This design was run with modified .lib files in place of the original ASAP7 PDK's. Gate delays, capacitances and power were changed (see the excerpt below), so these are not the results of the original ASAP7. The PDK's .lef, .gds and wire RC files are unchanged.

===== config.mk =====
export PLATFORM = asap7
export DESIGN_NAME = program_loader
export DESIGN_NICKNAME = d
export VERILOG_FILES = /design/src/rtl/program_loader.sv
export SDC_FILE = /design/constraint.sdc
export NUM_CORES = 1
export LEC_CHECK = 0
export ABC_AREA = 0
export BUFFER_PORTS_ARGS = -buffer_cell BUFx4_ASAP7_75t_R
export CORE_MARGIN = 1.5
export CORE_UTILIZATION = 61
export CORNER = TC
export DETAILED_ROUTE_END_ITERATION = 8
export GPL_ROUTABILITY_DRIVEN = 0
export PLACE_DENSITY = 0.86
export SETUP_SLACK_MARGIN = 10.0
export SKIP_CTS_REPAIR_TIMING = 1
export SYNTH_ARGS = -nofsm -noshare
export SYNTH_HDL_FRONTEND = slang
export SYNTH_SLANG_ARGS = --single-unit
export TC_NLDM_LIB_FILES = /design/modified/asap7sc7p5t_AO_RVT_TT_nldm_211120.lib /design/modified/asap7sc7p5t_INVBUF_RVT_TT_nldm_220122.lib /design/modified/asap7sc7p5t_OA_RVT_TT_nldm_211120.lib /design/modified/asap7sc7p5t_SIMPLE_RVT_TT_nldm_211120.lib /design/modified/asap7sc7p5t_SEQ_RVT_TT_nldm_220123.lib

===== constraint.sdc =====
# times in ps, capacitances in fF
create_clock -name clk -period 880 [get_ports clk]
set_clock_uncertainty 15 [all_clocks]
set_input_delay 220 -clock clk [delete_from_list [all_inputs] [get_ports clk]]
set_output_delay 220 -clock clk [all_outputs]
set_load 1 [all_outputs]

===== src/rtl/program_loader.sv =====
// Byte-stream instruction loader: packs big-endian UART bytes into 32-bit words,
// writes them to instruction memory, and releases the CPU once a halt word or the last address is written.
module program_loader #(
  parameter int MAX_WORDS    = 256,
  parameter int BYTE_TIMEOUT = 100000
) (
  input  logic        clk,
  input  logic        rst,
  input  logic [7:0]  rx_byte,
  input  logic        rx_done,
  input  logic        reload,
  output logic        wr_en,
  output logic [31:0] wr_addr,
  output logic [31:0] wr_data,
  output logic        load_done,
  output logic        mips_enable,
  output logic        err_timeout,
  output logic [31:0] word_count
);

  localparam int TW = $clog2(BYTE_TIMEOUT + 1);
  localparam logic [TW-1:0] TMO_LAST = TW'(BYTE_TIMEOUT - 1);
  localparam logic [31:0]   LAST_ADDR = 32'(MAX_WORDS - 1);

  typedef enum logic {LOAD = 1'b0, DONE = 1'b1} state_t;

  state_t        state, state_next;
  logic [1:0]    byte_cnt;
  logic [TW-1:0] tmo_cnt;
  logic [31:0]   asm_reg;
  logic          final_word;

  // The word being written this cycle ends the program; bytes arriving now are dropped.
  assign final_word = wr_en && ((wr_data == 32'h0) || (wr_addr == LAST_ADDR));

  always_ff @(posedge clk or posedge rst) begin
    if (rst) state <= LOAD;
    else     state <= state_next;
  end

  always_comb begin
    state_next = state;
    if (reload)
      state_next = LOAD;
    else if (state == LOAD && final_word)
      state_next = DONE;
  end

  always_comb begin
    load_done   = (state == DONE);
    mips_enable = (state == DONE);
  end

  always_ff @(posedge clk or posedge rst) begin
    if (rst) begin
      byte_cnt    <= 2'd0;
      tmo_cnt     <= '0;
      asm_reg     <= 32'h0;
      wr_en       <= 1'b0;
      wr_addr     <= 32'h0;
      wr_data     <= 32'h0;
      word_count  <= 32'h0;
      err_timeout <= 1'b0;
    end else begin
      wr_en <= 1'b0;
      if (reload) begin
        byte_cnt    <= 2'd0;
        tmo_cnt     <= '0;
        asm_reg     <= 32'h0;
        word_count  <= 32'h0;
        err_timeout <= 1'b0;
      end else if (state == LOAD && !final_word) begin
        if (rx_done) begin
          asm_reg <= {asm_reg[23:0], rx_byte};
          tmo_cnt <= '0;
          if (byte_cnt == 2'd3) begin
            byte_cnt   <= 2'd0;
            wr_en      <= 1'b1;
            wr_data    <= {asm_reg[23:0], rx_byte};
            wr_addr    <= word_count;
            word_count <= word_count + 32'd1;
          end else begin
            byte_cnt <= byte_cnt + 2'd1;
          end
        end else if (byte_cnt != 2'd0) begin
          // The idle cycle that would bring the count to BYTE_TIMEOUT aborts the word.
          if (tmo_cnt == TMO_LAST) begin
            byte_cnt    <= 2'd0;
            tmo_cnt     <= '0;
            err_timeout <= 1'b1;
          end else begin
            tmo_cnt <= tmo_cnt + 1'b1;
          end
        end else begin
          tmo_cnt <= '0;
        end
      end
    end
  end

endmodule


===== asap7_excerpts/config.mk =====
# From asap7/config.mk (excerpt)
# A value set with ?= is a default, which the design's own settings replace.
export DONT_USE_CELLS          = *x1p*_ASAP7* *xp*_ASAP7*
export DONT_USE_CELLS          += SDF* ICG*
export PLACE_DENSITY ?= 0.60
export MIN_ROUTING_LAYER       ?= M2
export MIN_CLK_ROUTING_LAYER   ?= M4
export MAX_ROUTING_LAYER       ?= M7

===== asap7_excerpts/tech.lef =====
# From asap7/lef/asap7_tech_1x_201209.lef (excerpt)
LAYER M2
  TYPE ROUTING ;
  DIRECTION HORIZONTAL ;
  WIDTH 0.018 ;
  PITCH 0.045 0.036 ;
END M2
LAYER M3
  TYPE ROUTING ;
  DIRECTION VERTICAL ;
  PITCH 0.036 ;
  WIDTH 0.018 ;
END M3
LAYER M4
  TYPE ROUTING ;
  DIRECTION HORIZONTAL ;
  PITCH 0.048 ;
  WIDTH 0.024 ;
END M4
LAYER M5
  TYPE ROUTING ;
  DIRECTION VERTICAL ;
  PITCH 0.048 ;
  WIDTH 0.024 ;
END M5
LAYER M6
  TYPE ROUTING ;
  DIRECTION HORIZONTAL ;
  PITCH 0.064 ;
  WIDTH 0.032 ;
END M6
LAYER M7
  TYPE ROUTING ;
  DIRECTION VERTICAL ;
  PITCH 0.064 ;
  WIDTH 0.032 ;
  TYPE ROUTING ;
  DIRECTION VERTICAL ;
END M7
# From asap7/lef/asap7sc7p5t_28_R_1x_220121a.lef (excerpt)
SITE asap7sc7p5t
  CLASS CORE ;
  SIZE 0.054 BY 0.270 ;
END asap7sc7p5t

===== asap7_excerpts/setRC.tcl =====
# From asap7/setRC.tcl (excerpt)
# kohm/um and fF/um, for estimates until the routed wires are extracted.
set_layer_rc -layer M2 -resistance 4.62311E-02 -capacitance 1.84542E-01
set_layer_rc -layer M3 -resistance 3.63251E-02 -capacitance 1.53955E-01
set_layer_rc -layer M4 -resistance 2.03083E-02 -capacitance 1.89434E-01
set_layer_rc -layer M5 -resistance 1.93005E-02 -capacitance 1.71593E-01
set_layer_rc -layer M6 -resistance 1.18619E-02 -capacitance 1.76146E-01
set_layer_rc -layer M7 -resistance 1.25311E-02 -capacitance 1.47030E-01
set_wire_rc -signal -resistance 3.23151E-02 -capacitance 1.73323E-01
set_wire_rc -clock -resistance 5.13971E-02 -capacitance 1.44549E-01

===== asap7_excerpts/modified/cells.lib =====
/* Modified .lib (not the original ASAP7 values) */
/* Excerpt of the modified library that the flow read. It holds, for a selection of cell families,
   the type with the most instances after synthesis of the first run. It also covers part of the
   worst setup path after synthesis of the first run. Delay tables are given for some arcs of that
   path, cut to the rows and columns near its slews and loads. Where several tables fit an arc's
   edges, the slowest sets its delay; tables that set no delay on this path are left out. Further
   tables are examples, with their first few index points only. All files have the units and
   conditions of the first. Everything else is left out. */
/* /design/modified/asap7sc7p5t_AO_RVT_TT_nldm_211120.lib (modified) */
library (asap7sc7p5t_AO_RVT_TT_nldm_211120) {
  delay_model : table_lookup;
  capacitive_load_unit (1,ff);
  leakage_power_unit : "1pW";
  time_unit : "1ps";
  voltage_unit : "1V";
  nom_voltage : 0.7;
  lu_table_template (delay_template_7x7_x1) {
    variable_1 : input_net_transition;
    variable_2 : total_output_net_capacitance;
  }
  cell (AO21x1_ASAP7_75t_R) {
    area : 0.08748;
    leakage_power () {
      value : 63.0932;
    }
    pin (Y) {
      direction : output;
      function : "(A1 * A2) + (B)";
      timing () {
        related_pin : "B";
        timing_sense : positive_unate;
        timing_type : combinational;
        when : "(!A1 * A2)";
        cell_fall (delay_template_7x7_x1) {
          index_1 ("5, 10");
          index_2 ("1.44, 2.88");
          values ( \
            "27.2018, 33.2058", \
            "28.6253, 34.6257" \
          );
        }
      }
    }
    pin (A1) {
      direction : input;
      capacitance : 0.483742;
    }
    pin (A2) {
      direction : input;
      capacitance : 0.495917;
    }
    pin (B) {
      direction : input;
      capacitance : 0.496541;
    }
  }
}
/* /design/modified/asap7sc7p5t_INVBUF_RVT_TT_nldm_220122.lib (modified) */
library (asap7sc7p5t_INVBUF_RVT_TT_nldm_211120) {
  lu_table_template (delay_template_7x7_x1) {
    variable_1 : input_net_transition;
    variable_2 : total_output_net_capacitance;
  }
  cell (BUFx2_ASAP7_75t_R) {
    area : 0.0729;
    leakage_power () {
      value : 81.8556;
    }
    pin (Y) {
      direction : output;
      function : "A";
    }
    pin (A) {
      direction : input;
      capacitance : 0.42208;
    }
  }
  cell (BUFx3_ASAP7_75t_R) {
    area : 0.08748;
    pin (Y) {
      direction : output;
      function : "A";
      timing () {
        related_pin : "A";
        timing_sense : positive_unate;
        timing_type : combinational;
        cell_fall (delay_template_7x7_x1) {
          index_1 ("10, 20, 40");
          index_2 ("2.88, 5.76");
          values ( \
            "23.6514, 27.9721", \
            "27.8719, 32.1687", \
            "35.1412, 39.5806" \
          );
        }
      }
    }
    pin (A) {
      direction : input;
      capacitance : 0.497376;
    }
  }
  cell (INVx1_ASAP7_75t_R) {
    area : 0.04374;
    leakage_power () {
      value : 25.5794;
    }
    pin (Y) {
      direction : output;
      function : "!A";
      timing () {
        related_pin : "A";
        timing_sense : negative_unate;
        timing_type : combinational;
        cell_fall (delay_template_7x7_x1) {
          index_1 ("5, 10, 20, 40");
          index_2 ("2.88, 5.76");
          values ( \
            "13.0781, 22.4237", \
            "14.8368, 24.1492", \
            "18.4017, 27.697", \
            "24.5832, 35.049" \
          );
        }
      }
    }
    pin (A) {
      direction : input;
      capacitance : 0.60133;
    }
  }
}
/* /design/modified/asap7sc7p5t_OA_RVT_TT_nldm_211120.lib (modified) */
library (asap7sc7p5t_OA_RVT_TT_nldm_211120) {
  lu_table_template (delay_template_7x7_x1) {
    variable_1 : input_net_transition;
    variable_2 : total_output_net_capacitance;
  }
  power_lut_template (power_template_7x7_x1) {
    variable_1 : input_transition_time;
    variable_2 : total_output_net_capacitance;
  }
  cell (OA211x2_ASAP7_75t_R) {
    area : 0.11664;
    pin (Y) {
      direction : output;
      function : "(A1 * B * C) + (A2 * B * C)";
      timing () {
        related_pin : "C";
        timing_sense : positive_unate;
        timing_type : combinational;
        when : "(A1 * A2 * B)";
        cell_fall (delay_template_7x7_x1) {
          index_1 ("10, 20, 40, 80");
          index_2 ("1.44, 2.88, 5.76");
          values ( \
            "35.9425, 39.7356, 45.7248", \
            "39.1567, 42.9456, 48.9071", \
            "46.2898, 50.0732, 56.0712", \
            "59.6049, 63.4498, 69.4585" \
          );
        }
      }
    }
    pin (A1) {
      direction : input;
      capacitance : 0.444164;
    }
    pin (A2) {
      direction : input;
      capacitance : 0.470386;
    }
    pin (B) {
      direction : input;
      capacitance : 0.358369;
    }
    pin (C) {
      direction : input;
      capacitance : 0.368053;
    }
  }
  cell (OA21x2_ASAP7_75t_R) {
    area : 0.10206;
    leakage_power () {
      value : 87.1328;
    }
    pin (Y) {
      direction : output;
      function : "(A1 * B) + (A2 * B)";
      internal_power () {
        related_pin : "B";
        when : "(!A1 * A2)";
        rise_power (power_template_7x7_x1) {
          index_1 ("5, 10");
          index_2 ("1.44, 2.88");
          values ( \
            "0.166483, 0.174528", \
            "0.162934, 0.170736" \
          );
        }
      }
    }
    pin (A1) {
      direction : input;
      capacitance : 0.504762;
    }
    pin (A2) {
      direction : input;
      capacitance : 0.532251;
    }
    pin (B) {
      direction : input;
      capacitance : 0.521115;
    }
  }
}
/* /design/modified/asap7sc7p5t_SIMPLE_RVT_TT_nldm_211120.lib (modified) */
library (asap7sc7p5t_SIMPLE_RVT_TT_nldm_211120) {
  lu_table_template (delay_template_7x7_x1) {
    variable_1 : input_net_transition;
    variable_2 : total_output_net_capacitance;
  }
  power_lut_template (power_template_7x7_x1) {
    variable_1 : input_transition_time;
    variable_2 : total_output_net_capacitance;
  }
  cell (AND3x1_ASAP7_75t_R) {
    area : 0.08748;
    leakage_power () {
      value : 56.4256;
    }
    pin (Y) {
      direction : output;
      function : "(A * B * C)";
      timing () {
        related_pin : "A";
        timing_sense : positive_unate;
        timing_type : combinational;
        cell_rise (delay_template_7x7_x1) {
          index_1 ("5, 10, 20");
          index_2 ("0.72, 1.44");
          values ( \
            "18.6177, 21.8328", \
            "19.7192, 22.9744", \
            "22.1553, 25.317" \
          );
        }
      }
    }
    pin (A) {
      direction : input;
      capacitance : 0.572062;
    }
    pin (B) {
      direction : input;
      capacitance : 0.536425;
    }
    pin (C) {
      direction : input;
      capacitance : 0.535721;
    }
  }
  cell (NAND2x1_ASAP7_75t_R) {
    area : 0.08748;
    leakage_power () {
      value : 41.056;
    }
    pin (Y) {
      direction : output;
      function : "(!A) + (!B)";
      timing () {
        related_pin : "A";
        timing_sense : negative_unate;
        timing_type : combinational;
        cell_rise (delay_template_7x7_x1) {
          index_1 ("5, 10");
          index_2 ("0.72, 1.44, 2.88");
          values ( \
            "14.4242, 18.5444, 26.5807", \
            "16.8086, 21.0641, 29.0735" \
          );
        }
      }
      internal_power () {
        related_pin : "B";
        rise_power (power_template_7x7_x1) {
          index_1 ("5, 10, 20");
          index_2 ("0.72, 1.44, 2.88");
          values ( \
            "0.145421, 0.151206, 0.155891", \
            "0.1397, 0.144233, 0.149475", \
            "0.134041, 0.137489, 0.142713" \
          );
        }
      }
    }
    pin (A) {
      direction : input;
      capacitance : 0.861459;
    }
    pin (B) {
      direction : input;
      capacitance : 0.861588;
    }
  }
  cell (NOR2x1_ASAP7_75t_R) {
    area : 0.08748;
    leakage_power () {
      value : 34.4664;
    }
    pin (Y) {
      direction : output;
      function : "(!A * !B)";
      timing () {
        related_pin : "A";
        timing_sense : negative_unate;
        timing_type : combinational;
        cell_rise (delay_template_7x7_x1) {
          index_1 ("5, 10, 20");
          index_2 ("0.72, 1.44, 2.88");
          values ( \
            "11.3953, 14.84, 21.6263", \
            "13.2414, 16.7134, 23.5349", \
            "16.1725, 20.0359, 26.894" \
          );
        }
      }
    }
    pin (A) {
      direction : input;
      capacitance : 0.951292;
    }
    pin (B) {
      direction : input;
      capacitance : 0.966321;
    }
  }
  cell (OR2x2_ASAP7_75t_R) {
    area : 0.08748;
    pin (Y) {
      direction : output;
      function : "(A) + (B)";
      timing () {
        related_pin : "A";
        timing_sense : positive_unate;
        timing_type : combinational;
        cell_fall (delay_template_7x7_x1) {
          index_1 ("5, 10, 20");
          index_2 ("1.44, 2.88, 5.76");
          values ( \
            "19.3322, 22.1822, 26.8934", \
            "20.4732, 23.3147, 28.0375", \
            "22.6336, 25.4768, 30.1966" \
          );
        }
      }
    }
    pin (A) {
      direction : input;
      capacitance : 0.476314;
    }
    pin (B) {
      direction : input;
      capacitance : 0.489518;
    }
  }
  cell (OR3x1_ASAP7_75t_R) {
    area : 0.08748;
    leakage_power () {
      value : 61.2476;
    }
    pin (Y) {
      direction : output;
      function : "(A) + (B) + (C)";
    }
    pin (A) {
      direction : input;
      capacitance : 0.556018;
    }
    pin (B) {
      direction : input;
      capacitance : 0.519878;
    }
    pin (C) {
      direction : input;
      capacitance : 0.520147;
    }
  }
  cell (TIEHIx1_ASAP7_75t_R) {
    area : 0.04374;
    leakage_power () {
      value : 0.648856;
    }
    pin (H) {
      direction : output;
      function : "1";
    }
  }
  cell (XNOR2x2_ASAP7_75t_R) {
    area : 0.16038;
    leakage_power () {
      value : 144.288;
    }
    pin (Y) {
      direction : output;
      function : "(A * B) + (!A * !B)";
      timing () {
        related_pin : "A";
        timing_sense : positive_unate;
        timing_type : combinational;
        when : "B";
        cell_rise (delay_template_7x7_x1) {
          index_1 ("5, 10, 20");
          index_2 ("1.44, 2.88");
          values ( \
            "26.366, 30.8157", \
            "27.7562, 32.2053", \
            "30.463, 34.8973" \
          );
        }
      }
    }
    pin (A) {
      direction : input;
      capacitance : 0.690585;
    }
    pin (B) {
      direction : input;
      capacitance : 0.667647;
    }
  }
}
/* /design/modified/asap7sc7p5t_SEQ_RVT_TT_nldm_220123.lib (modified) */
library (asap7sc7p5t_SEQ_RVT_TT_nldm_220123) {
  lu_table_template (delay_template_7x7) {
    variable_1 : input_net_transition;
    variable_2 : total_output_net_capacitance;
  }
  power_lut_template (passive_power_template_7x1) {
    variable_1 : input_transition_time;
  }
  cell (DFFASRHQNx1_ASAP7_75t_R) {
    area : 0.37908;
    leakage_power () {
      value : 135.621;
    }
    pin (QN) {
      direction : output;
      function : "IQN";
      timing () {
        related_pin : "CLK";
        timing_sense : non_unate;
        timing_type : rising_edge;
        cell_rise (delay_template_7x7) {
          index_1 ("5, 10, 20");
          index_2 ("0.72, 1.44");
          values ( \
            "53.3374, 58.7315", \
            "55.1311, 60.5234", \
            "58.6207, 64.031" \
          );
        }
      }
    }
    pin (CLK) {
      direction : input;
      capacitance : 0.384206;
      internal_power () {
        when : "(!D * !RESETN * !SETN * !QN)";
        rise_power (passive_power_template_7x1) {
          index_1 ("5, 10, 20");
          values ( \
            "0.178899, 0.176952, 0.173683" \
          );
        }
      }
    }
    pin (D) {
      direction : input;
      capacitance : 0.466194;
    }
    pin (RESETN) {
      direction : input;
      capacitance : 0.614026;
    }
    pin (SETN) {
      direction : input;
      capacitance : 0.895944;
    }
    ff (IQN,IQNN) {
      clear : "!SETN";
      clocked_on : "CLK";
      next_state : "!D";
      preset : "!RESETN";
    }
  }
}

(results with the modified .lib)
* After elaboration in Yosys (flattened, before gate mapping) *
Cells that the tools add are included.

word-level totals
  register bits after elaboration = 142

cells by class
  bitwise operators = 2
  multiplexer cells = 29
  equal/unequal tests = 4
  add/sub/neg operators = 3
  reductions and logical operators = 20

operators with widths
  kind                                                                    number
  32-bit 2-to-1 mux                                                       4
  17-bit 2-to-1 mux                                                       5
  24-bit 2-to-1 mux                                                       3
  32-bit by 1-bit adder with 32-bit output, second input constant         1
  32-bit by 8-bit equality test with 1-bit output, second input constant  1
  32-bit logical NOT                                                      1
  17-bit by 1-bit adder with 17-bit output, second input constant         1
  17-bit equality test, second input constant                             1
  2-bit nonzero test                                                      7
  2-bit 2-to-1 mux                                                        6
  1-bit 2-to-1 mux                                                        11
  4-bit AND reduction                                                     2
  3-bit AND reduction                                                     2
  3-bit nonzero test                                                      2
  1-bit logical AND                                                       3
  2-bit by 1-bit adder with 2-bit output, second input constant           1
  2-bit equality test, second input constant                              1
  2-bit by 1-bit != test with 1-bit output, second input constant         1
  1-bit inverter                                                          2
  2-bit AND reduction                                                     1
  1-bit logical NOT                                                       1
  1-bit logical OR                                                        1

* Longest topological paths before layout *
Gate-level depths: netlist of the first run.

  depth after elaboration = 7
  mapped depth = 11
  mapped depth without buffers = 8

* Least setup slack after synthesis of the first run *
OpenSTA, ideal clock, no wires.

  path kind = input -> register
  start = in reload
  end = reg tmo_cnt[10]
  path slack = 419.0 ps
  buffers on the path = 3
  arrival = 437.6 ps
  setup time = 8.4 ps
  required time = 856.6 ps
  stages on the path = 8
  path through = BUFx2 INVx1 OA211x2 BUFx3 OR2x2 AO21x1 OA211x2 BUFx2

on the way
  cells in the longest elaborated chain, start to end = 1
  elaborated cells between the ends (all ways) = 2
  classes of those cells = 1 x mux; 1 x reduce/logical

RTL lines
  item                                                            RTL line  text
  start: declaration                                              11        input logic reload,
  17-bit 2-to-1 mux / 2-bit nonzero test (equally long branches)  n/a
  end signal: assignment                                          92        tmo_cnt <= tmo_cnt + 1'b1;
  end: declaration                                                29        logic [TW-1:0] tmo_cnt;

Parallel ways exist; a longest one is shown, timed or not.
A chain may end at the register's enable or synchronous reset.

* Worst setup path in the final report of the first run *
  start = in rx_done
  end = reg wr_addr[30]

on the way
  cells in the longest elaborated chain, start to end = 1

RTL lines
  item                           RTL line  text
  start: declaration             10        input logic rx_done,
  4-bit AND reduction (no line)  n/a
  end signal: assignment         80        wr_addr <= word_count;
  end: declaration               13        output logic [31:0] wr_addr,

Every way passes these cells.

* Cells and area after synthesis of the first run, for the excerpt's cell types *
cells by type
  cell type                      number  area (um2)
  DFFASRHQNx1                    142     53.829
  INVx1                          129     5.642
  NAND2x1                        85      7.436
  OA21x2                         67      6.838
  BUFx2                          50      3.645
  OA211x2                        32      3.732
  OR3x1                          32      2.799
  AND3x1                         22      1.925
  OR2x2                          17      1.487
  BUFx3                          15      1.312
  AO21x1                         11      0.962
  NOR2x1                         9       0.787
  XNOR2x2                        8       1.283
  TIEHIx1                        1       0.044
  types not in the excerpt (16)  113     13.691
  all cells                      733     105.413

* Worst setup path after synthesis of the first run, arc by arc *
OpenSTA, ideal clock, no wires.

start of the path
  path kind = input -> register
  arrival at the input port = 220.0 ps

arcs
  cell type  pins    edge in and out  input slew (ps)  fanout  output load (fF)  arc delay (ps)
  BUFx2      A -> Y  rise -> rise     0.0              4       2.55              20.7
  INVx1      A -> Y  rise -> fall     17.6             7       3.00              17.9
  OA211x2    C -> Y  fall -> fall     23.3             1       0.50              37.8
  BUFx3      A -> Y  fall -> fall     11.5             9       4.77              27.1
  OR2x2      A -> Y  fall -> fall     17.7             2       0.99              21.2
  AO21x1     B -> Y  fall -> fall     9.0              5       2.57              33.1
  OA211x2    C -> Y  fall -> fall     25.4             1       0.42              38.4
  BUFx2      A -> Y  fall -> fall     11.2             1       0.46              21.3

end of the path
  arrival = 437.6 ps
  required time = 856.6 ps
  path slack = 419.0 ps

(results with the modified .lib)
==> results.yml, run 1 <==
place:
  instance_area_at_placement_um2: 120
  io_buffers: 111
  post_dp_hpwl_mm: 1.48
run_status:
  outcome: "complete, no violations"
power_and_ir_drop:
  report.power.total_uw: 372
  ir_worst_vdd_mv: 1.07
  power-per-cell-area_nw_per_um2: 2960
  total_leakage_power_uw: 0.0498
clocking:
  longest_clk_path_bufs: 2
  cts_buffers: 17
  worst_skew_pair.late_latency_ps: 90
  tritoncts_clock_tree: "done"
  clkTransAtPathRegs_ps: 16
  cts_root_buffer: "BUFx4"
  cts_max_level: 4
  clkSinkCount: 142
cells_and_area:
  filler_cell_count: 833
  fin_util_pct: 73.9
  multi_input_comb_area_um2: 39.6
  num-nets-final: 948
  num_antenna_cells: 0
  ff_latch_area_um2: 53.8
  reg_top3: "word_count (32), wr_addr (32), wr_data (32)"
  stdcell_area_um2: 126
  area_growth_pct: 19.3
  final_cell_mix: "142 x DFFASRHQNx1, 142 x TIEHIx1, 128 x INVx1"
  share_of_cells_above_drive_strength_1_pct: 31.0
worst_setup_path:
  type_of_the_worst_setup_path: "in2reg"
  required_ps: 942
  regToRegSetupSlack_ps: 365
  biggest_fanout_along_the_worst_timing_path: 94
  worst-r2r-cell-count: 9
  reg2reg_from: "wr_addr[22]"
  cp-endpoint: "wr_addr[30]"
  worst_setup_path_end_kind: "flop"
  regToRegEndpoint: "wr_addr[30]"
  worstSetupStartpointType: "input port"
  timing.critical_path.from: "rx_done"
  arrival_ps: 604
detailed_routing:
  routedLengthm2_um: 695
  avgViaCountPerCell: 6.85
  wl_m4_um: 234
  drc: 0
  totalWireLength_mm: 2.05
  detail-route-antenna-nets: 0
  drt-wirelength-per-cell_um: 1.96
  m3_length_mm: 1.06
  drt_pre_antenna_iters: 3
  drtIter0Drc: 222
  highest_layer: "M5"
  detailroute.via_count: 7147
grt:
  first_global_vias: 6510
  grtUsageTotal_pct: 9.67
  wire_length_of_the_first_global_routing_pass_mm: 3.29
  grt_start_max_net_pins: 95
  total_global_routing_overflow: 0
sta:
  worstMarginPinSlew_ps: 276
  setup_repair_after_global_routing_missed_its_margin: "no"
  final_max_slew_viol_count: 0
  fin_tns_setup_ps: 0
  final_clock_period_utilization_by_the_worst_path_pct: 61.6
  max_slew_margin_pct: 13.8
  finalSetupViolations: 0
  report.final.hold_viol_count: 0
  min_period_ps: 542
  max_clk_rate_mhz: 1850
die:
  die_w_um: 16.1
  io-pin-count: 112
  die_area_um2: 261
  core_area_um2: 170
  initial_utilization_pct: 62.0
  chipHeight_um: 16.1
  floorplan.rows: 48
synthesis:
  syn-instance-count: 733
  synth-warning-count: 1
  mappedNetlistArea_um2: 105
  synth.ff_latch_count: 142
  post_synth_num_cell_types: 30
  synth.yosys.seq_area_share_pct: 51.1
  synthesized_area_divided_by_synthesized_cell_count_um2: 0.144
job:
  cap_violations: 0
min_path:
  worstHoldStart: "tmo_cnt[3]"
  timing.hold.worst.class: "reg2reg"
[per-stage QoR]
stage | std cells | hold slack (ps) | setup WS, ps
floorplan | 874 | 43.1 | 330
finish | 1044 | 46.9 | 338
global route | 1044 | 50.0 | 327
CTS | 1044 | 46.6 | 336
global placement | 1013 | 46.1 | 256
detailed placement | 1013 | 46.8 | 248
[cell families (layout without fill, tap and decap cells)]
logic type	after synthesis	count (layout)	synth area share [%]
buffers and inverters	201	275	11.4
AOI/OAI and AO/OA	145	145	15.3
DFF	142	142	51.1
xor gates and xnor gates	13	13	1.98
other	1	142	0.0415
and+or+nand+nor	231	231	20.2
[cells in the mapped netlist]
master | count | area share [%]
OA21x2 | 67 | 6.5
XNOR2x2 | 8 | 1.2
NOR3x1 | 3 | 0.46
INVx1 | 129 | 5.4
NAND2x2 | 1 | 0.14
BUFx6f | 1 | 0.14
AOI21x1 | 10 | 1.1
BUFx3 | 15 | 1.2
OR4x1 | 22 | 2.1
AND2x2 | 14 | 1.2
AND5x1 | 9 | 1.0
NOR2x1 | 9 | 0.75
OR5x1 | 1 | 0.11
BUFx4f | 1 | 0.11
AO31x2 | 3 | 0.66
OR2x2 | 17 | 1.4
AND4x1 | 16 | 1.5
AOI211x1 | 3 | 0.50
OAI21x1 | 19 | 2.1
NAND2x1 | 85 | 7.1
BUFx2 | 50 | 3.5
AND3x1 | 22 | 1.8
OA211x2 | 32 | 3.5
XOR2x2 | 5 | 0.76
DFFASRHQNx1 | 142 | 51
AO21x1 | 11 | 0.91
INVx3 | 1 | 0.069
BUFx12f | 4 | 1.0
OR3x1 | 32 | 2.7
TIEHIx1 | 1 | 0.041
[power breakdown]
| group | internal (uW) | leakage, uW | switching [uW] | total, uW |
|---|---|---|---|---|
| clock network | 69.4 | 0.00530 | 65.6 | 135 |
| registers | 120 | 0.0106 | 17.7 | 138 |
| logic | 51.9 | 0.0339 | 47.7 | 99.6 |
| total | 241 | 0.0498 | 131 | 372 |
[final cells by class]
type | count | area share (%)
Clock buffer | 26 | 4.50
Clock inverter | 5 | 0.290
Inverter | 130 | 4.57
Multi-Input combinational cell | 389 | 31.5
Sequential cell | 142 | 42.8
Tap cell | 96 | 2.23
Tie cell | 142 | 4.94
Timing Repair Buffer | 114 | 9.22
[critical path, cell delays in order]
cell     delay, ps
BUFx4           27
INVx1           15
OR4x1           47
OR3x1           48
INVx3          102
BUFx3           91
NAND2x1         25
OA21x2          23
[routing by layer]
layer  global-route usage [%]  vias up
M7                          0        -
M6                          0        0
M5                       2.50        0
M4                       3.26       86
M3                       19.9      512
M2                       21.6     3932
M1                          -     2617
[how the worst min path moves through the flow]
stage                              to  cells after the start
final                      tmo_cnt[3]                      1
after global routing      err_timeout                      1
after CTS                 err_timeout                      1
after detailed placement  err_timeout                      1
after global placement     tmo_cnt[3]                      1
after floorplan            tmo_cnt[3]                      1
No activity file was read; power rests on OpenSTA's default activity.
==> inputs of run 2 (changes only) <==
CORE_UTILIZATION = 53   (was 61)
PLACE_DENSITY = 0.8   (was 0.86)
clock period = 450 ps   (was 880 ps; I/O delays follow)
(results with the modified .lib)
==> results.yml, run 2 (synthesized netlist as in run 1, its figures left out) <==
cells_and_area:
  filler_cell_count: 984
  reg_top3: "word_count (32), wr_addr (32), wr_data (32)"
  num-nets-final: 958
  area_growth_pct: 20.3
  multi_input_comb_area_um2: 39.6
  fin_cells: 1061
  stdcell_area_um2: 127
  share_of_cells_above_drive_strength_1_pct: 31.8
  final_cell_mix: "142 x DFFASRHQNx1, 142 x TIEHIx1, 128 x INVx1"
  num_antenna_cells: 0
  ff_latch_area_um2: 53.8
clocking:
  clkSinkCount: 142
  tritoncts_clock_tree: "done"
  cts_buffers: 17
  cts_max_level: 4
  cts_root_buffer: "BUFx4"
  worst_skew_pair.late_latency_ps: 91
  clkTransAtPathRegs_ps: 17
  longest_clk_path_bufs: 2
grt:
  grt_start_max_net_pins: 52
  grtUsageTotal_pct: 8.78
  total_global_routing_overflow: 0
  wire_length_of_the_first_global_routing_pass_mm: 3.38
  first_global_vias: 6658
die:
  core_area_um2: 193
  initial_utilization_pct: 54.5
  die_w_um: 17.1
  die_area_um2: 292
  io-pin-count: 112
  chipHeight_um: 17.1
  floorplan.rows: 51
run_status:
  outcome: "complete, no violations"
power_and_ir_drop:
  p_clk_share_pct: 35.3
  total_leakage_power_uw: 0.0510
  pwr-share-seq_pct: 37.5
  power.internal_uw: 458
  switchingPower_uw: 261
  power_switching_share_pct: 36.3
  ir_worst_vdd_mv: 1.92
  power-per-cell-area_nw_per_um2: 5670
  logic_pwr_share_pct: 27.2
sta:
  setup_repair_after_global_routing_missed_its_margin: "no"
  fin_tns_setup_ps: 0
  max_slew_margin_pct: 40.8
  min_period_ps: 422
  max_clk_rate_mhz: 2370
  hold_ws_ps: 42.2
  worstMarginPinSlew_ps: 189
  setup_ws_post_layout_ps: 28.4
  final_clock_period_utilization_by_the_worst_path_pct: 93.7
  report.final.hold_viol_count: 0
  finalSetupViolations: 0
  final_max_slew_viol_count: 0
job:
  cap_violations: 0
detailed_routing:
  detail-route-antenna-nets: 0
  drc: 0
  detailroute.via_count: 7159
  drtIter0Drc: 212
  wl_m4_um: 224
  totalWireLength_mm: 2.11
  avgViaCountPerCell: 6.75
  drt-wirelength-per-cell_um: 1.99
  routedLengthm2_um: 772
  drt_pre_antenna_iters: 4
  m3_length_mm: 1.04
place:
  post_dp_hpwl_mm: 1.58
  io_buffers: 111
  dp.cells: 1029
  placement.setup.worst_slack_ps: 32.7
  instance_area_at_placement_um2: 121
worst_setup_path:
  required_ps: 505
  largest_stage_delay_worst_path_ps: 64
  worst_path_dominant_cell_family: "simple AND/OR/NAND/NOR gates"
  biggest_fanout_along_the_worst_timing_path: 26
  critical_path_buf_inv_count: 2
  timing.critical_path.slowest_stage_cell: "DFFASRHQNx1"
  worstSetupStartpointType: "flop"
  type_of_the_worst_setup_path: "reg2reg"
  crit_chain: "AND4x1, AND5x1, AND4x1, OA21x2, OR3x1, INVx4, BUFx6f, NAND2x1, OA21x2"
  arrival_ps: 477
  worst_setup_path_end_kind: "flop"
min_path:
  timing.hold.worst.class: "in2async"
-- run 2: routing by layer --
metal / up-vias / global-route usage [%] / share of wire (%)
M1: 2638 / - / -
M2: 3957 / 20.8 / 37
M3: 474 / 17.2 / 49
M4: 90 / 2.48 / 11
M5: 0 / 2.64 / 3.5
M6: 0 / 0 / 0
M7: - / 0 / 0
-- run 2: layout make-up --
cell class,instances,share of cell area [%]
flip-flops and latches,142,42.5
tie cells,142,4.90
repair buffers,124,10.1
well taps,102,2.35
multi-input cells,389,31.2
clock inverters,9,0.598
inverters,130,4.54
clock buffers,23,3.86
-- run 2: per-stage QoR --
stage | power [uW] | utilization, %
after floorplan | 396 | -
after global placement | 468 | 62.7
after detailed placement | 471 | 62.7
after CTS | 725 | 65.6
after global routing | 751 | 65.6
final | 718 | 65.6
-- run 2: worst register-to-register path: cells and delay by family (launching register included) --
family | cells | stage delay [ps]
flip-flops | 1 | 64
buffers and inverters | 2 | 90
AO/OA/AOI/OAI | 2 | 59
AND/OR/NAND/NOR | 5 | 174
-- run 2: path summary, 6_finish.rpt --
| check | start | to | slack, ps | depth (start not counted) |
|---|---|---|---|---|
| setup / recovery | wr_data[23] | wr_data[21] | 28 | 9 |
| hold / removal | rst | asm_reg[8] | 42 | 2 |
| setup reg to reg | wr_data[23] | wr_data[21] | 28 | 9 |
| hold reg to reg | tmo_cnt[3] | tmo_cnt[3] | 46 | 1 |
| max in group asynchronous | rst | asm_reg[19] | 263 | 3 |
| min in group clk | reload | word_count[15] | 44 | 2 |
-- run 2: power groups by stage --
stage               Clock [uW]  Sequential, uW  Combinational, uW
floorplan                    0             267                128
global placement             0             273                196
detailed placement           0             273                198
CTS                        256             269                199
global route               268             273                210
finish                     254             270                195
==> inputs of run 3 (changes only) <==
ABC_AREA = 1   (was 0)
CORE_UTILIZATION = 54   (was 53)
(results with the modified .lib)
==> results.yml, run 3 <==
synthesis:
  synth_adder_area_share_pct: 0
  post_synth_num_cell_types: 30
  postSynth.topFlopCell: "DFFASRHQNx1"
  main_combinational_cell_family_by_area_after_synthesis: "compound AO/OA/AOI/OAI gates"
  fraction_of_registers_with_async_set_or_reset_after_synthesis_pct: 100
  synthXorXnorAreaFrac_pct: 1.14
  synth.cells.most_frequent: "231 x OAI21x1, 151 x INVx1, 142 x DFFASRHQNx1"
  syn-instance-count: 911
  synth_simple_gate_area_share_pct: 17.0
  synth.yosys.seq_area_share_pct: 42.5
  yosys.area.top_type: "DFFASRHQNx1"
  top_area_cells_in_the_synthesized_netlist: "DFFASRHQNx1 43%, OAI21x1 21%, AND2x2 5.9%"
  mappedNetlistArea_um2: 127
  share_of_the_synthesized_area_in_the_top_cell_type_pct: 42.5
  synth-warning-count: 1
  synth_compound_area_share_pct: 27.4
  synth.most_common_cell: "OAI21x1"
  synth.ff_latch_count: 142
  synthesized_area_divided_by_synthesized_cell_count_um2: 0.139
cells_and_area:
  final_cell_mix: "231 x OAI21x1, 150 x INVx1, 142 x DFFASRHQNx1, 142 x TIEHIx1, 112 x BUFx4"
  num_antenna_cells: 0
  num-nets-final: 1138
  most_common_cell_after_layout_fill_and_taps_aside: "OAI21x1"
  reg_top3: "word_count (32), wr_addr (32), wr_data (32)"
  fin_cells: 1251
  share_of_cells_above_drive_strength_1_pct: 23.6
  fin_util_pct: 63.5
  area_growth_pct: 15.9
worst_setup_path:
  crit_chain: "AND2x2, AND2x2, AND2x2, AND2x2, AND2x2, OAI21x1, AND3x1, BUFx6f, OR2x2, OAI21x1"
  timing.critical_path.slowest_stage_cell: "OR2x2"
  worst_setup_path_end_kind: "flop"
  required_ps: 517
  biggest_fanout_along_the_worst_timing_path: 33
  worstSetupStartpointType: "flop"
  arrival_ps: 458
  path_common_cell: "AND2x2"
  largest_stage_delay_worst_path_ps: 76
  worst-r2r-cell-count: 10
  type_of_the_worst_setup_path: "reg2reg"
clocking:
  worst_skew_pair.late_latency_ps: 92
  tritoncts_clock_tree: "done"
  clkSinkCount: 142
  cts_buffers: 17
  cts_root_buffer: "BUFx4"
  longest_clk_path_bufs: 2
  clkTransAtPathRegs_ps: 17
  cts_max_level: 4
grt:
  use_m3_pct: 18.0
  total_global_routing_overflow: 0
  use_m4_pct: 2.49
  grt_most_used_layer: "M2"
  first_global_vias: 7911
  wire_length_of_the_first_global_routing_pass_mm: 3.99
  gr-usage-m2_pct: 21.1
  grt_start_max_net_pins: 64
  grtUsageTotal_pct: 8.96
sta:
  hold_ws_ps: 33.3
  final_clock_period_utilization_by_the_worst_path_pct: 86.9
  min_period_ps: 391
  report.final.hold_viol_count: 0
  finalSetupViolations: 0
  worstMarginPinSlew_ps: 164
  max_slew_margin_pct: 48.9
  max_clk_rate_mhz: 2560
  setup_repair_after_global_routing_missed_its_margin: "no"
  final_max_slew_viol_count: 0
  setup_ws_post_layout_ps: 59.1
  fin_tns_setup_ps: 0
min_path:
  timing.hold.worst.class: "in2async"
detailed_routing:
  totalWireLength_mm: 2.42
  avgViaCountPerCell: 6.78
  detailroute.via_count: 8484
  drt_pre_antenna_iters: 4
  drtIter0Drc: 186
  drc: 0
  detail-route-antenna-nets: 0
  drt-wirelength-per-cell_um: 1.94
power_and_ir_drop:
  pwr-share-seq_pct: 30.4
  switchingPower_uw: 261
  power-per-cell-area_nw_per_um2: 4200
  power_switching_share_pct: 42.4
  p_clk_share_pct: 43.4
  ir_worst_vdd_mv: 2.23
  power.internal_uw: 355
  logic_pwr_share_pct: 26.3
  total_leakage_power_uw: 0.0648
place:
  io_buffers: 111
  placement.setup.worst_slack_ps: 63.5
  post_dp_hpwl_mm: 1.81
  dp.cells: 1219
die:
  die_w_um: 18.3
  core_area_um2: 231
  die_area_um2: 335
  initial_utilization_pct: 54.8
  io-pin-count: 112
  floorplan.rows: 56
  chipHeight_um: 18.3
run_status:
  outcome: "complete, no violations"
job:
  cap_violations: 0
-- run 3: path summary, 6_finish.rpt --
| kind | from | to | slack, ps |
|---|---|---|---|
| max in group asynchronous | rst | wr_data[5] | 278 |
| hold reg to reg | asm_reg[22] | wr_data[30] | 39 |
| setup reg to reg | wr_data[4] | word_count[20] | 59 |
| min in group clk | asm_reg[22] | wr_data[30] | 39 |
| hold / removal | rst | tmo_cnt[11] | 33 |
| setup / recovery | wr_data[4] | word_count[20] | 59 |
-- run 3: layout make-up --
type,count,area (um^2)
inverter,153,6.81
fill,1211,84.4
sequential,142,53.8
clock buffer,20,4.68
multi-input combinational,545,57.6
tap,112,3.27
clock inverter,12,1.36
tie,142,6.21
timing repair buffer,125,12.9
-- run 3: cells by family after synthesis --
| group | Yosys count |
|---|---|
| AO/OA/AOI/OAI | 294 |
| AND/OR/NAND/NOR | 242 |
| buffers and inverters | 223 |
| flip-flops | 142 |
| XOR/XNOR | 9 |
| other | 1 |
-- run 3: metal layers --
metal | vias up | share of wire (%) | wire [um]
M1 | 3222 | - | -
M2 | 4740 | 38 | 924
M3 | 451 | 51 | 1230
M4 | 71 | 8.7 | 211
M5 | 0 | 2.3 | 55
M6 | 0 | 0 | 0
M7 | - | 0 | 0
-- run 3: through the flow --
step                total power (uW)  area (um^2)
finish                           616          147
global route                     644          147
floorplan                        323          133
detailed placement               354          141
global placement                 352          141
CTS                              620          147
-- run 3: critical path, delay by kind of cell (launching register included) --
| family | cells | cell delay (ps) |
|---|---|---|
| buffers and inverters | 1 | 49 |
| flip-flops | 1 | 65 |
| AND/OR/NAND/NOR | 7 | 204 |
| AO/OA/AOI/OAI | 2 | 39 |
-- run 3: power groups by stage --
stage          sequential [uW]  combinational (uW)  clock (uW)
6_report                   187                 162         267
3_3_place_gp               191                 161           0
3_5_place_dp               191                 163           0
4_1_cts                    187                 163         270
2_1_floorplan              187                 136           0
5_1_grt                    189                 173         282
